<file path="src/rtl/rectangle_pkg.sv">
`default_nettype none
// ============================================================================
// Module      : rectangle_pkg
// Description : Shared definitions for the masked RECTANGLE S-box sequencer.
//               Holds the sequencer FSM encoding, the state geometry and the
//               column extract/insert helpers. The column nibble is
//               {row3[j], row2[j], row1[j], row0[j]}, where row r of a 64-bit
//               state is bits [16r+15:16r]. Also holds the plain RECTANGLE
//               S-box table, which is a reference table for benches and is
//               not used by the synthesizable datapath.
// Revision    : 1.0 - initial release
// ============================================================================
package rectangle_pkg;

    localparam int NCOL = 16;
    localparam int NROW = 4;

    typedef enum logic [1:0] {
        ST_IDLE  = 2'd0,
        ST_ISSUE = 2'd1,
        ST_DRAIN = 2'd2,
        ST_DONE  = 2'd3
    } state_t;

    localparam logic [3:0] C_RECT_SBOX [16] = '{
        4'h6, 4'h5, 4'hC, 4'hA, 4'h1, 4'hE, 4'h7, 4'h9,
        4'hB, 4'h0, 4'h3, 4'hD, 4'h8, 4'hF, 4'h4, 4'h2
    };

    // Gather bit j of each row into one nibble, row 0 in the LSB.
    function automatic logic [3:0] col_extract(input logic [63:0] s,
                                               input logic [3:0]  j);
        logic [3:0] nib;
        nib = 4'd0;
        for (int r = 0; r < NROW; r++) begin
            nib[r] = s[NCOL*r + int'(j)];
        end
        return nib;
    endfunction

    // Scatter a nibble back into bit j of each row; other bits untouched.
    function automatic logic [63:0] col_insert(input logic [63:0] s,
                                               input logic [3:0]  j,
                                               input logic [3:0]  nib);
        logic [63:0] res;
        res = s;
        for (int r = 0; r < NROW; r++) begin
            res[NCOL*r + int'(j)] = nib[r];
        end
        return res;
    endfunction

endpackage : rectangle_pkg
`default_nettype wire

</file>
<file path="src/rtl/rectangle_share_colreg.sv">
`default_nettype none
// ============================================================================
// Module      : rectangle_share_colreg
// Description : One 64-bit share register with an indexed column read port
//               (combinational) and an indexed column write port. A bulk
//               load takes priority over a column write.
// Ports       : clk, rst        - clock, synchronous active-high reset
//               i_load          - load i_load_data into the whole register
//               i_rd_idx        - column index for o_rd_nib
//               i_wr_en         - write i_wr_nib into column i_wr_idx
//               o_q             - full register contents
// Revision    : 1.0 - initial release
// ============================================================================
module rectangle_share_colreg
    import rectangle_pkg::*;
(
    input  logic        clk,
    input  logic        rst,
    input  logic        i_load,
    input  logic [63:0] i_load_data,
    input  logic [3:0]  i_rd_idx,
    output logic [3:0]  o_rd_nib,
    input  logic        i_wr_en,
    input  logic [3:0]  i_wr_idx,
    input  logic [3:0]  i_wr_nib,
    output logic [63:0] o_q
);

    logic [63:0] r_share;

    always_ff @(posedge clk) begin
        if (rst) begin
            r_share <= 64'd0;
        end else if (i_load) begin
            r_share <= i_load_data;
        end else if (i_wr_en) begin
            r_share <= col_insert(r_share, i_wr_idx, i_wr_nib);
        end
    end

    assign o_rd_nib = col_extract(r_share, i_rd_idx);
    assign o_q      = r_share;

endmodule : rectangle_share_colreg
`default_nettype wire

</file>
<file path="src/rtl/rectangle_sbox_sequencer.sv">
`default_nettype none
// ============================================================================
// Module      : rectangle_sbox_sequencer
// Description : Streams the 16 columns of a 3-share masked RECTANGLE state
//               through one external fixed-latency masked S-box, one column
//               per cycle in which fresh randomness is available, and writes
//               the returned shares back in place.
// Ports       : clk, rst                 - clock, synchronous active-high reset
//               in_valid/in_ready, s1..s3 - input state shares
//               rnd_valid/rnd_ready, rnd - per-column fresh randomness
//               sb_x1..sb_x3, sb_rnd     - column shares to the S-box
//               sb_y1..sb_y3             - S-box output shares (SB_LAT later)
//               out_valid/out_ready, t1..t3 - substituted state shares
// Parameters  : SB_LAT (1..8) S-box latency, RND_W random bits per column
// Revision    : 1.0 - initial release
// ============================================================================
module rectangle_sbox_sequencer
    import rectangle_pkg::*;
#(
    parameter int SB_LAT = 2,
    parameter int RND_W  = 12
) (
    input  logic             clk,
    input  logic             rst,
    input  logic             in_valid,
    output logic             in_ready,
    input  logic [63:0]      s1,
    input  logic [63:0]      s2,
    input  logic [63:0]      s3,
    input  logic             rnd_valid,
    input  logic [RND_W-1:0] rnd,
    output logic             rnd_ready,
    output logic [3:0]       sb_x1,
    output logic [3:0]       sb_x2,
    output logic [3:0]       sb_x3,
    output logic [RND_W-1:0] sb_rnd,
    input  logic [3:0]       sb_y1,
    input  logic [3:0]       sb_y2,
    input  logic [3:0]       sb_y3,
    output logic             out_valid,
    input  logic             out_ready,
    output logic [63:0]      t1,
    output logic [63:0]      t2,
    output logic [63:0]      t3
);

    state_t            r_state;
    logic [3:0]        r_issue_cnt;
    logic [3:0]        r_retire_cnt;
    // Bit k is set when the column issued k+1 cycles ago is a real one;
    // the MSB therefore flags that sb_y* carries a column to capture.
    logic [SB_LAT-1:0] r_vpipe;

    logic              w_load;
    logic              w_issue;
    logic              w_retire;

    logic [63:0]       w_s_in   [3];
    logic [3:0]        w_y      [3];
    logic [3:0]        w_rd_nib [3];
    logic [63:0]       w_q      [3];

    assign w_load   = (r_state == ST_IDLE) && in_valid;
    assign w_issue  = (r_state == ST_ISSUE) && rnd_valid;
    assign w_retire = r_vpipe[SB_LAT-1];

    assign w_s_in[0] = s1;
    assign w_s_in[1] = s2;
    assign w_s_in[2] = s3;
    assign w_y[0]    = sb_y1;
    assign w_y[1]    = sb_y2;
    assign w_y[2]    = sb_y3;

    // Each share lives in its own register; shares are never combined.
    // Writing column retire_cnt while reading column issue_cnt is safe
    // because a column is always retired after it has been issued.
    genvar g;
    generate
        for (g = 0; g < 3; g++) begin : g_share
            rectangle_share_colreg u_colreg (
                .clk         (clk),
                .rst         (rst),
                .i_load      (w_load),
                .i_load_data (w_s_in[g]),
                .i_rd_idx    (r_issue_cnt),
                .o_rd_nib    (w_rd_nib[g]),
                .i_wr_en     (w_retire),
                .i_wr_idx    (r_retire_cnt),
                .i_wr_nib    (w_y[g]),
                .o_q         (w_q[g])
            );
        end
    endgenerate

    always_ff @(posedge clk) begin
        if (rst) begin
            r_state      <= ST_IDLE;
            r_issue_cnt  <= 4'd0;
            r_retire_cnt <= 4'd0;
            r_vpipe      <= '0;
        end else begin
            r_vpipe[0] <= w_issue;
            for (int i = 1; i < SB_LAT; i++) begin
                r_vpipe[i] <= r_vpipe[i-1];
            end

            // The S-box never stalls, so capture happens in whatever state
            // the result arrives in.
            if (w_retire) begin
                r_retire_cnt <= r_retire_cnt + 4'd1;
            end

            case (r_state)
                ST_IDLE: begin
                    if (in_valid) begin
                        r_issue_cnt  <= 4'd0;
                        r_retire_cnt <= 4'd0;
                        r_state      <= ST_ISSUE;
                    end
                end
                ST_ISSUE: begin
                    if (rnd_valid) begin
                        r_issue_cnt <= r_issue_cnt + 4'd1;
                        if (r_issue_cnt == 4'(NCOL - 1)) begin
                            r_state <= ST_DRAIN;
                        end
                    end
                end
                ST_DRAIN: begin
                    if (w_retire && (r_retire_cnt == 4'(NCOL - 1))) begin
                        r_state <= ST_DONE;
                    end
                end
                ST_DONE: begin
                    if (out_ready) begin
                        r_state <= ST_IDLE;
                    end
                end
                default: begin
                    r_state <= ST_IDLE;
                end
            endcase
        end
    end

    assign in_ready  = (r_state == ST_IDLE);
    assign rnd_ready = (r_state == ST_ISSUE);
    assign out_valid = (r_state == ST_DONE);

    // S-box inputs are forced to zero except in an issuing cycle so that
    // masked data and randomness never linger on the S-box ports.
    assign sb_x1  = w_issue ? w_rd_nib[0] : 4'd0;
    assign sb_x2  = w_issue ? w_rd_nib[1] : 4'd0;
    assign sb_x3  = w_issue ? w_rd_nib[2] : 4'd0;
    assign sb_rnd = w_issue ? rnd : '0;

    // Partial results are only exposed once the whole layer is complete.
    assign t1 = out_valid ? w_q[0] : 64'd0;
    assign t2 = out_valid ? w_q[1] : 64'd0;
    assign t3 = out_valid ? w_q[2] : 64'd0;

endmodule : rectangle_sbox_sequencer
`default_nettype wire
</file>
<file path="config.mk">
export PLATFORM = asap7
export DESIGN_NAME = rectangle_sbox_sequencer
export DESIGN_NICKNAME = d
export VERILOG_FILES = /design/src/rtl/rectangle_pkg.sv /design/src/rtl/rectangle_share_colreg.sv /design/src/rtl/rectangle_sbox_sequencer.sv
export SDC_FILE = /design/constraint.sdc
export NUM_CORES = 1
export LEC_CHECK = 0
export BUFFER_PORTS_ARGS = -buffer_cell BUFx2_ASAP7_75t_R
export CAP_MARGIN = 20
export CORE_MARGIN = 1
export CORE_UTILIZATION = 58
export CORNER = TC
export CTS_CLUSTER_SIZE = 28
export DETAILED_ROUTE_END_ITERATION = 16
export GPL_TIMING_DRIVEN = 0
export PLACE_DENSITY_LB_ADDON = 0.12
export SLEW_MARGIN = 20
export SYNTH_ARGS = -nofsm -noshare
export SYNTH_HDL_FRONTEND = slang
export SYNTH_SLANG_ARGS = --single-unit
</file>
<file path="constraint.sdc">
# times in ps, capacitances in fF
create_clock -name clk -period 460 [get_ports clk]
set_input_delay 0 -clock clk [delete_from_list [all_inputs] [get_ports clk]]
set_output_delay 0 -clock clk [all_outputs]
set_load 5 [all_outputs]
</file>
==> summary.md, run 1 <==
| Metric | Value |
|---|---|
| GP Congestion | `0.6973` |
| Vias per cell | `8.729` |
| WL M3 | `4.836 mm` |
| Worst Hold Class | `in2reg` |
| Drt first pass iters | `7` |
| Simple-gate area share of the yosys netlist | `0.2623` |
| CP Class | `reg2out` |
| Post-synthesis xor/xnor area fraction | `0.001624` |
| Final Net Count | `3236` |
| Outcome | `complete, but fails checks` |
| Drt wl/cell | `3.457 um` |
| Row count | `68` |
| Initial Utilization | `0.5841` |
| RSZ-0062 raised after global routing | `no` |
| Largest family of logic cells by synthesized area | `compound AO/OA/AOI/OAI gates` |
| Overflow after GRT | `0` |
| Number of global-route vias before repair | `19970` |
| Clock Latency Late Sink | `104 ps` |
| Slew Limit Headroom | `0.7021` |
| Hold violation count in the final report | `13` |
| Critical path arrival | `442 ps` |
| Sum of negative setup slack | `0 ps` |
| Post-synthesis sequential area ratio | `0.3013` |
| Seq pwr share | `0.366` |
| Vias | `27670` |
| Max FO, Critical Path | `10` |
| Slew @ Worst Pin | `95.33 ps` |
| Sw frac | `0.3282` |
| Cells after DPL | `2152` |
| DRC violations left | `0` |
| Final Max Tran Viols | `0` |
| Post-route minimum period | `442.2 ps` |
| Fmax | `2.261 GHz` |
| Seq cells post-synth | `204` |
| Fin Hold WS | `-14.11 ps` |
| CTS Buffer Depth | `3` |
| CTS tree | `built` |
| H-tree lvl count | `1` |
| CTS Root Cell | `BUFx4` |
| Port Buffers | `439` |
| Mapped cell area | `197.5 um2` |
| GRT Util Overall | `0.2358` |
| Final Skew | `7.195 ps` |
| Top routing layer used | `M7` |
| Post-DP HPWL | `5.766 mm` |
| Post-Synthesis Cells | `1577` |
| Routed Antenna Nets | `0` |
| Global-route wire length before repair | `11.75 mm` |
| Critical path endpoint category | `output pin` |
| CP startpoint kind | `register` |
| Internal Power | `1289 uW` |
| MaxCap Viol Count | `0` |
| Required @ worst endpoint | `460 ps` |
| Final WS setup | `17.77 ps` |
| Non-filler cells, final | `3170` |
| Syn_nets | `1798` |
| Area grow syn2layout | `57.47%` |
| Top_reg_cell synth | `DFFHQNx1` |
| Post-DP Area | `233.4 um2` |
| Distinct cell type count after synthesis | `33` |
| Pwr Density | `6173 mW/mm2` |
| Peak VDD IR | `3.357 mV` |
| Length of routed wiring on M2 | `2.229 mm` |
| Syn_area_per_cell | `0.1252 um2` |
| # diodes | `0` |
| I/O pins | `440` |
| M4 wire len | `2.410 mm` |
| Top-count cell post-synth | `NOR2x1` |
| Pin count of the biggest net entering global routing | `13` |
| Core ar. | `338.1 um2` |
| Fin util | `0.9197` |
| Iteration-0 DRC Markers | `1227` |
| Switching pwr | `630.0 uW` |
| Comb power frac | `0.383` |
| Top area cells in the synthesized netlist | `DFFHQNx1 (30%), NOR2x1 (14%), OA211x2 (11%)` |
| Final setup fails | `0` |
| FFs w/ async S/R, synth | `0` |
| Final worst-path cycle share | `0.9614` |
| Failing checks | `hold timing` |
| PostCTS Resize Cnt | `0` |
| Adder-cell share of the synthesized area | `0` |
| Setup slack at placement | `143.5 ps` |
| Flop2flop setup slack | `86 ps` |
| Clk pwr share | `0.252` |
| Routed WL | `10.96 mm` |
| Compound-Gate Fraction of Synth Area | `0.3461` |
| Post-synth top area cell | `DFFHQNx1` |
| Die Ht | `20.45 um` |
| Clk sinks | `204` |
| Share of cells above drive strength 1 | `0.6935` |
| Die width | `20.45 um` |
| Top-area cell type share of the netlist area | `0.3013` |
| Cts bufs inserted | `25` |
| Design area | `310.9 um2` |
| Clock transition at path regs | `18 ps` |
| Pleak | `0.2990 uW` |
| Die ar. | `418.2 um2` |
| Ys Warns | `1` |
| Commonest cells in the synthesized netlist | `NOR2x1 (324), DFFHQNx1 (204), OA211x2 (191)` |
## worst paths after layout
kind / from / endpoint / depth (start not counted)
setup / recovery: r_issue_cnt[1] / sb_x3[0] / 7
hold / removal: s3[35] / g_share[2].u_colreg.o_q[35] / 5
setup reg to reg: r_retire_cnt[0] / g_share[1].u_colreg.o_q[22] / 8
hold reg to reg: r_vpipe[0] / r_vpipe[1] / 1
## cell usage in the layout (no fill, tap or decap), types with 33 or more instances in the layout
master    instances
BUFx2          1572
NOR2x1          324
AND2x2          106
NAND2x1          64
AO21x1           92
DFFHQNx1        204
AO221x1         138
OR2x2            33
OA21x2          111
OA211x2         191
## routing by layer
layer / up-vias / global-route usage
M1: 8583 / -
M2: 12850 / 0.4655
M3: 4528 / 0.4606
M4: 1548 / 0.1436
M5: 148 / 0.08916
M6: 14 / 0
M7: - / 0.001498
## power by group through the flow
stage	registers (uW)	logic [uW]	clock network, uW
final	702	735	483
after global routing	701	736	479
after CTS	693	578	455
after detailed placement	709	489	0
after global placement	709	485	0
after floorplan	691	391	0
## state kept, by name, indices dropped and copies added, names as in the netlist
register              cells
g_share.u_colreg.o_q    192
r_issue_cnt               4
r_retire_cnt              4
r_state                   2
r_vpipe                   2
## final cells by class
cell class,instances,area [um2]
buffer,187,15.97
tap,136,3.966
sequential,204,59.49
clock buffer,45,6.576
timing repair buffer,1411,102.9
clock inverter,1,0.07290
inverter,34,1.560
multi-input combinational,1152,120.4
fill,937,27.15
## critical path, cell delays in order (launching register included)
cell	delay, ps
DFFHQNx1	68
BUFx3	42
NOR2x1	25
BUFx2	47
BUFx2	59
AOI22x1	28
AO32x1	31
BUFx2	30
## metrics by stage
stage	total power [uW]	hold WS, ps
after detailed placement	1198	26.46
final	1919	-14.11
after CTS	1726	-65.96
after global routing	1916	-16.68
after global placement	1194	25.69
after floorplan	1082	-4.500
## cells by family after synthesis
family | Yosys count
AND/OR/NAND/NOR | 571
AO/OA/AOI/OAI | 579
XOR/XNOR | 2
flip-flops | 204
buffers and inverters | 221
## what timing repair did
item	4_1_cts	5_1_grt
hold buffers	442	530
setup buffers	0	0
endpoints found under the hold margin	204	196
Power figures use the tool's default switching activity.
==> inputs of run 2 (changes only) <==
--- a/config.mk
+++ b/config.mk
@@ -7,13 +7,14 @@
 export LEC_CHECK = 0
 export BUFFER_PORTS_ARGS = -buffer_cell BUFx2_ASAP7_75t_R
 export CAP_MARGIN = 20
-export CORE_MARGIN = 1
+export CORE_MARGIN = 1.5
 export CORE_UTILIZATION = 58
 export CORNER = TC
 export CTS_CLUSTER_SIZE = 28
 export DETAILED_ROUTE_END_ITERATION = 16
 export GPL_TIMING_DRIVEN = 0
 export PLACE_DENSITY_LB_ADDON = 0.12
+export REMOVE_ABC_BUFFERS = 1
 export SLEW_MARGIN = 20
 export SYNTH_ARGS = -nofsm -noshare
 export SYNTH_HDL_FRONTEND = slang
==> summary.md, run 2 (synthesized netlist as in run 1, its figures left out) <==
| Metric | Value |
|---|---|
| Cts bufs inserted | `27 (+8.0%)` |
| Vias per cell | `8.170 (-6.4%)` |
| Design area | `301.5 um2 (-3.0%)` |
| Fmax | `2.187 GHz (-3.3%)` |
| Clock Latency Late Sink | `101 ps (-4 ps)` |
| Cells after DPL | `2008 (-6.7%)` |
| H-tree lvl count | `1 (unchanged)` |
| Global-route wire length before repair | `10.15 mm (-14%)` |
| Post-DP Area | `227.9 um2 (-2.4%)` |
| Leading cell type in the layout, fill and taps excluded | `BUFx2` |
| CP startpoint kind | `register` |
| Vias | `24240 (-12%)` |
| Slew Limit Headroom | `0.1568 (-0.5453)` |
| CTS Buffer Depth | `3 (unchanged)` |
| CTS Root Cell | `BUFx4` |
| Hold Crit Start | `s3[46]` |
| Outcome | `complete, but fails checks` |
| Required @ worst endpoint | `556 ps (+96 ps)` |
| CP Class | `reg2reg` |
| Pleak | `0.2917 uW (-2.5%)` |
| Post-route minimum period | `457.3 ps (+15.05 ps)` |
| Commonest non-fill, non-tap cells in the layout | `BUFx2 (1354), NOR2x1 (323), DFFHQNx1 (202)` |
| Core ar. | `333.1 um2 (-1.5%)` |
| Crit Reg-Reg Endpoint | `g_share[1].u_colreg.o_q[3]` |
| Row count | `67 (-1.5%)` |
| Post-DP HPWL | `4.520 mm (-22%)` |
| Die ar. | `460.1 um2 (+10%)` |
| Hold depth | `5 (unchanged)` |
| Area grow syn2layout | `52.71%` |
| Die Ht | `21.45 um (+4.9%)` |
| Overflow after GRT | `0 (unchanged)` |
| Max FO, Critical Path | `24 (+14)` |
| Final Net Count | `3040 (-6.1%)` |
| Hold endpoint | `g_share[2].u_colreg.o_q[46]` |
| Die width | `21.45 um (+4.9%)` |
| Length of routed wiring on M2 | `2.183 mm (-2.1%)` |
| WL M3 | `4.328 mm (-11%)` |
| Flop2flop setup slack | `3 ps (-84 ps)` |
| M4 wire len | `1.701 mm (-29%)` |
| Reg2reg start | `r_retire_cnt[0]` |
| GP Congestion | `0.5821 (-17%)` |
| CTS tree | `built` |
| Final Max Tran Viols | `0 (unchanged)` |
| Critical path arrival | `553 ps (+111 ps)` |
| Final worst-path cycle share | `0.9941 (+0.03271)` |
| Drt first pass iters | `7 (unchanged)` |
| Peak VDD IR | `2.375 mV (-29%)` |
| Final Skew | `8.135 ps (+0.9393 ps)` |
| Clk sinks | `204 (unchanged)` |
| Final WS setup | `2.725 ps (-15.05 ps)` |
| Number of global-route vias before repair | `18180 (-8.9%)` |
| Pin count of the biggest net entering global routing | `66 (+53)` |
| Clock transition at path regs | `16 ps (-3 ps)` |
| DRC violations left | `0 (unchanged)` |
| Reg2Reg Depth | `7 (-1)` |
| Pwr Density | `6103 mW/mm2 (-1.1%)` |
| Initial Utilization | `0.5928 (+0.008718)` |
| Share of cells above drive strength 1 | `0.6735 (-0.01998)` |
| Iteration-0 DRC Markers | `859 (-30%)` |
| Drt wl/cell | `2.994 um (-13%)` |
| Tot Pwr | `1840 uW (-4.1%)` |
| Fin Hold WS | `-14.27 ps (-0.1591 ps)` |
| Max reg flops | `192 (unchanged)` |
| MaxCap Viol Count | `0 (unchanged)` |
| Critical path endpoint category | `register` |
| Hold violation count in the final report | `41 (+28)` |
| # diodes | `0 (unchanged)` |
| Failing checks | `hold timing` |
| Worst Hold Class | `in2reg` |
| Non-filler cells, final | `2967 (-6.4%)` |
| GRT Util Overall | `0.1725 (-0.06325)` |
| Setup slack at placement | `39.79 ps (-103.7 ps)` |
| Port Buffers | `439 (unchanged)` |
| Slew @ Worst Pin | `269.8 ps (+174.5 ps)` |
| Top routing layer used | `M7` |
| I/O pins | `440 (unchanged)` |
| Routed Antenna Nets | `0 (unchanged)` |
| Final setup fails | `0 (unchanged)` |
| Routed WL | `8.883 mm (-19%)` |
==> run 2: repair_timing <==
| item | CTS | global route |
|---|---|---|
| setup buffers | 2 | 0 |
| gates resized for setup | 2 | 5 |
| setup endpoints to repair | 12 | 13 |
| hold endpoints to repair | 204 | 197 |
| hold buffers | 413 | 495 |
==> run 2: stage by stage <==
step	utilization	setup TNS [ps]
after CTS	0.7936	0
after detailed placement	0.6842	0
after global placement	0.6526	-187760
after floorplan	-	-110733
after global routing	0.9052	-1.997
final	0.9052	0
==> run 2: report_power, final <==
| group | leakage [uW] | internal, uW | total, uW | switching (uW) |
|---|---|---|---|---|
| logic | 0.238 | 412 | 707 | 294 |
| clock network | 0.00773 | 236 | 442 | 206 |
| registers | 0.0462 | 617 | 692 | 74.3 |
==> run 2: final cells by class <==
class	count	area, um2
multi-input combinational	1152	120.7
timing repair buffer	1400	109.7
sequential	204	59.53
fill	940	31.58
clock buffer	43	6.022
tap	134	3.907
inverter	34	1.648
==> run 2: how the worst max path moves through the flow <==
| stage | cells past startpoint | slack, ps | from | end |
|---|---|---|---|---|
| after CTS | 6 | 2 | r_issue_cnt[1] | sb_x3[3] |
| after global placement | 5 | -803 | r_state[1] | g_share[2].u_colreg.o_q[63] |
| final | 7 | 3 | r_retire_cnt[0] | g_share[1].u_colreg.o_q[3] |
| after global routing | 6 | -2 | r_issue_cnt[1] | sb_x2[2] |
| after detailed placement | 6 | 40 | r_issue_cnt[1] | sb_x3[3] |
| after floorplan | 5 | -433 | r_state[1] | g_share[2].u_colreg.o_q[63] |
==> run 2: worst max-delay path, stage by stage (launching register included) <==
cell and delay, ps:
DFFHQNx1 106, NOR2x2 43, AND4x1 137, NOR2x1 37, AO221x1 38, OA211x2 37
BUFx2 20, BUFx2 18
==> run 2: metal layers <==
layer / GRT usage / vias up
M2: 0.3619 / 11810
M3: 0.3589 / 3502
M7: 0 / -
M6: 0 / 8
M5: 0.05859 / 10
M1: - / 8186
M4: 0.05915 / 721
==> inputs of run 3 (changes only) <==
--- a/config.mk
+++ b/config.mk
@@ -5,7 +5,7 @@
 export SDC_FILE = /design/constraint.sdc
 export NUM_CORES = 1
 export LEC_CHECK = 0
-export BUFFER_PORTS_ARGS = -buffer_cell BUFx2_ASAP7_75t_R
+export BUFFER_PORTS_ARGS = -buffer_cell BUFx4_ASAP7_75t_R
 export CAP_MARGIN = 20
 export CORE_MARGIN = 1.5
 export CORE_UTILIZATION = 58
==> constraint.sdc (replaced) <==
# times in ps, capacitances in fF
create_clock -name clk -period 530 [get_ports clk]
set_input_delay 0 -clock clk [delete_from_list [all_inputs] [get_ports clk]]
set_output_delay 0 -clock clk [all_outputs]
set_load 5 [all_outputs]
==> summary.md, run 3 (synthesized netlist as in run 1, its figures left out) <==
| Metric | Value |
|---|---|
| Outcome | `complete, but fails checks` |
| Failing checks | `setup timing` |
| Crit. Startpoint | `r_state[1]` |
| Sum of negative setup slack | `-4.076 ps (-4.076 ps)` |
| Share of cells above drive strength 1 | `0.6722 (-0.001279)` |
| Pwr Density | `5437 mW/mm2 (-11%)` |
| Hold violation count in the final report | `0 (-100%)` |
| Clock Latency Late Sink | `103 ps (+3 ps)` |
| Non-filler cells, final | `2959 (-0.27%)` |
| Reg2reg start | `r_state[1]` |
| Die Ht | `21.45 um (unchanged)` |
| Drt first pass iters | `5 (-2)` |
| Final setup fails | `1 (+1)` |
| Vias | `25040 (+3.3%)` |
| GP Congestion | `0.5792 (-0.50%)` |
| Clk sinks | `204 (unchanged)` |
| CP Class | `reg2reg` |
| Initial Utilization | `0.5928 (unchanged)` |
| Core ar. | `333.1 um2 (unchanged)` |
| CTS Root Cell | `BUFx4` |
| DRC violations left | `0 (unchanged)` |
| Final worst-path cycle share | `1.008 (+0.01361)` |
| Routed WL | `9.547 mm (+7.5%)` |
| Number of global-route vias before repair | `18180 (-0.011%)` |
| Iteration-0 DRC Markers | `998 (+16%)` |
| Fmax | `1.872 GHz (-14%)` |
| Commonest non-fill, non-tap cells in the layout | `BUFx2 (908), BUFx4 (442), NOR2x1 (324)` |
| Drt wl/cell | `3.226 um (+7.8%)` |
| Hold depth | `5 (unchanged)` |
| Cts bufs inserted | `27 (unchanged)` |
| Slew @ Worst Pin | `266.0 ps (-3.819 ps)` |
| Pleak | `0.3243 uW (+11%)` |
| # diodes | `0 (unchanged)` |
| CP startpoint kind | `register` |
| Pin count of the biggest net entering global routing | `142 (+120%)` |
| CTS tree | `built` |
| Area grow syn2layout | `59.00%` |
| Die ar. | `460.1 um2 (unchanged)` |
| Post-route minimum period | `534.1 ps (+76.80 ps)` |
| Fin util | `0.9425 (+0.03729)` |
| Setup slack at placement | `53.99 ps (+14.20 ps)` |
| Global-route wire length before repair | `10.30 mm (+1.5%)` |
| Crit Reg-Reg Endpoint | `g_share[0].u_colreg.o_q[5]` |
| Final Max Tran Viols | `0 (unchanged)` |
| GRT Util Overall | `0.1761 (+0.003549)` |
| Fin Hold WS | `1.160 ps (+15.43 ps)` |
| Post-DP HPWL | `4.552 mm (+0.70%)` |
| Overflow after GRT | `0 (unchanged)` |
| Hold Crit Start | `sb_y2[2]` |
| Slowest stage cell, crit path | `DFFHQNx1` |
| Leading cell type in the layout, fill and taps excluded | `BUFx2` |
| Port Buffers | `439 (unchanged)` |
| Worst Hold Class | `in2reg` |
| Critical path endpoint category | `register` |
| Final WS setup | `-4.076 ps (-6.801 ps)` |
| Final Skew | `7.223 ps (-0.9113 ps)` |
| Worst path cell trace | `AND2x2, BUFx16f, BUFx12f, NAND2x1, BUFx6f, BUFx6f, BUFx6f, BUFx6f, BUFx6f, OA21x2, BUFx2, OA21x2, BUFx2` |
| Required @ worst endpoint | `621 ps (+65 ps)` |
| CTS Buffer Depth | `3 (unchanged)` |
| Crit-path leading delay family | `buffers and inverters` |
| Slew Limit Headroom | `0.1687 (+0.01193)` |
| Max FO, Critical Path | `31 (+29%)` |
| Die width | `21.45 um (unchanged)` |
| Vias per cell | `8.461 (+3.6%)` |
| Largest stage delay, worst path | `82 ps (-55 ps)` |
| Clock transition at path regs | `18 ps (+3 ps)` |
| H-tree lvl count | `1 (unchanged)` |
| Reg2Reg Depth | `13 (+6)` |
| Row count | `67 (unchanged)` |
| Final Net Count | `3028 (-0.39%)` |
| MaxCap Viol Count | `0 (unchanged)` |
| Flop2flop setup slack | `-4 ps (-7 ps)` |
| Critical path arrival | `626 ps (+72 ps)` |
| I/O pins | `440 (unchanged)` |
| WP buf/inv | `9 (+7)` |
| Peak VDD IR | `2.399 mV (+1.0%)` |
| Cell mode on critical path | `BUFx6f` |
| Routed Antenna Nets | `0 (unchanged)` |
| Max reg flops | `192 (unchanged)` |
| Hold endpoint | `g_share[1].u_colreg.o_q[32]` |
| Cells after DPL | `2006 (-0.10%)` |
run 3: cell count changes in the layout (fill, tap and decap cells not counted), moves of 3 or more:
cell / change
AND2x2: +3
AND2x4: -3
BUFx10: +8
BUFx2: -446
BUFx4: +438
BUFx6f: -7
run 3: how the worst max path moves through the flow:
stage / to / slack, ps / depth (start not counted)
after floorplan: g_share[2].u_colreg.o_q[63] / -363 / 5
after detailed placement: g_share[0].u_colreg.o_q[5] / 54 / 11
final: g_share[0].u_colreg.o_q[5] / -4 / 13
after global placement: g_share[2].u_colreg.o_q[63] / -739 / 5
after global routing: g_share[0].u_colreg.o_q[5] / -4 / 13
after CTS: sb_x1[0] / 39 / 9
run 3: timing repair:
| action | CTS | global route |
|---|---|---|
| resized for setup | 1 | 0 |
| hold buffers | 412 | 492 |
| setup endpoints to repair | 1 | 0 |
| endpoints found under the hold margin | 204 | 196 |
| setup buffers | 0 | 0 |
run 3: power breakdown:
part / switching (uW) / total (uW) / internal (uW)
combinational: 267 / 656 / 388
clock: 191 / 449 / 258
sequential: 67.2 / 602 / 535
total: 526 / 1710 / 1180
run 3: metrics by stage:
stage / area, um2 / total power (uW)
floorplan: 181.5 / 920.7
global placement: 230.2 / 1040
CTS: 277.3 / 1553
global route: 314.0 / 1724
finish: 314.0 / 1707
detailed placement: 239.9 / 1060
run 3: routing by layer:
layer | wire length, um | vias up | share of wire | track usage
M7 | 6 | - | 0.00063 | 0
M6 | 16 | 6 | 0.0017 | 0
M5 | 837 | 22 | 0.088 | 0.05430
M4 | 1798 | 921 | 0.19 | 0.06345
M3 | 4661 | 3909 | 0.49 | 0.3708
M2 | 2226 | 12010 | 0.23 | 0.3661
M1 | - | 8166 | - | -
run 3: layout make-up:
| cell class | instances | area (um2) |
|---|---|---|
| Multi-Input combinational cell | 1152 | 120.4 |
| Tap cell | 134 | 3.907 |
| Clock inverter | 1 | 0.1021 |
| Clock buffer | 46 | 7.246 |
| Timing Repair Buffer | 1388 | 121.1 |
| Fill cell | 719 | 19.16 |
| Sequential cell | 204 | 59.53 |
| Inverter | 34 | 1.633 |
run 3: tightest hold or removal path, delay by kind of cell:
family	cells	cell delay (ps)
AO/OA/AOI/OAI	2	49
buffers and inverters	3	66
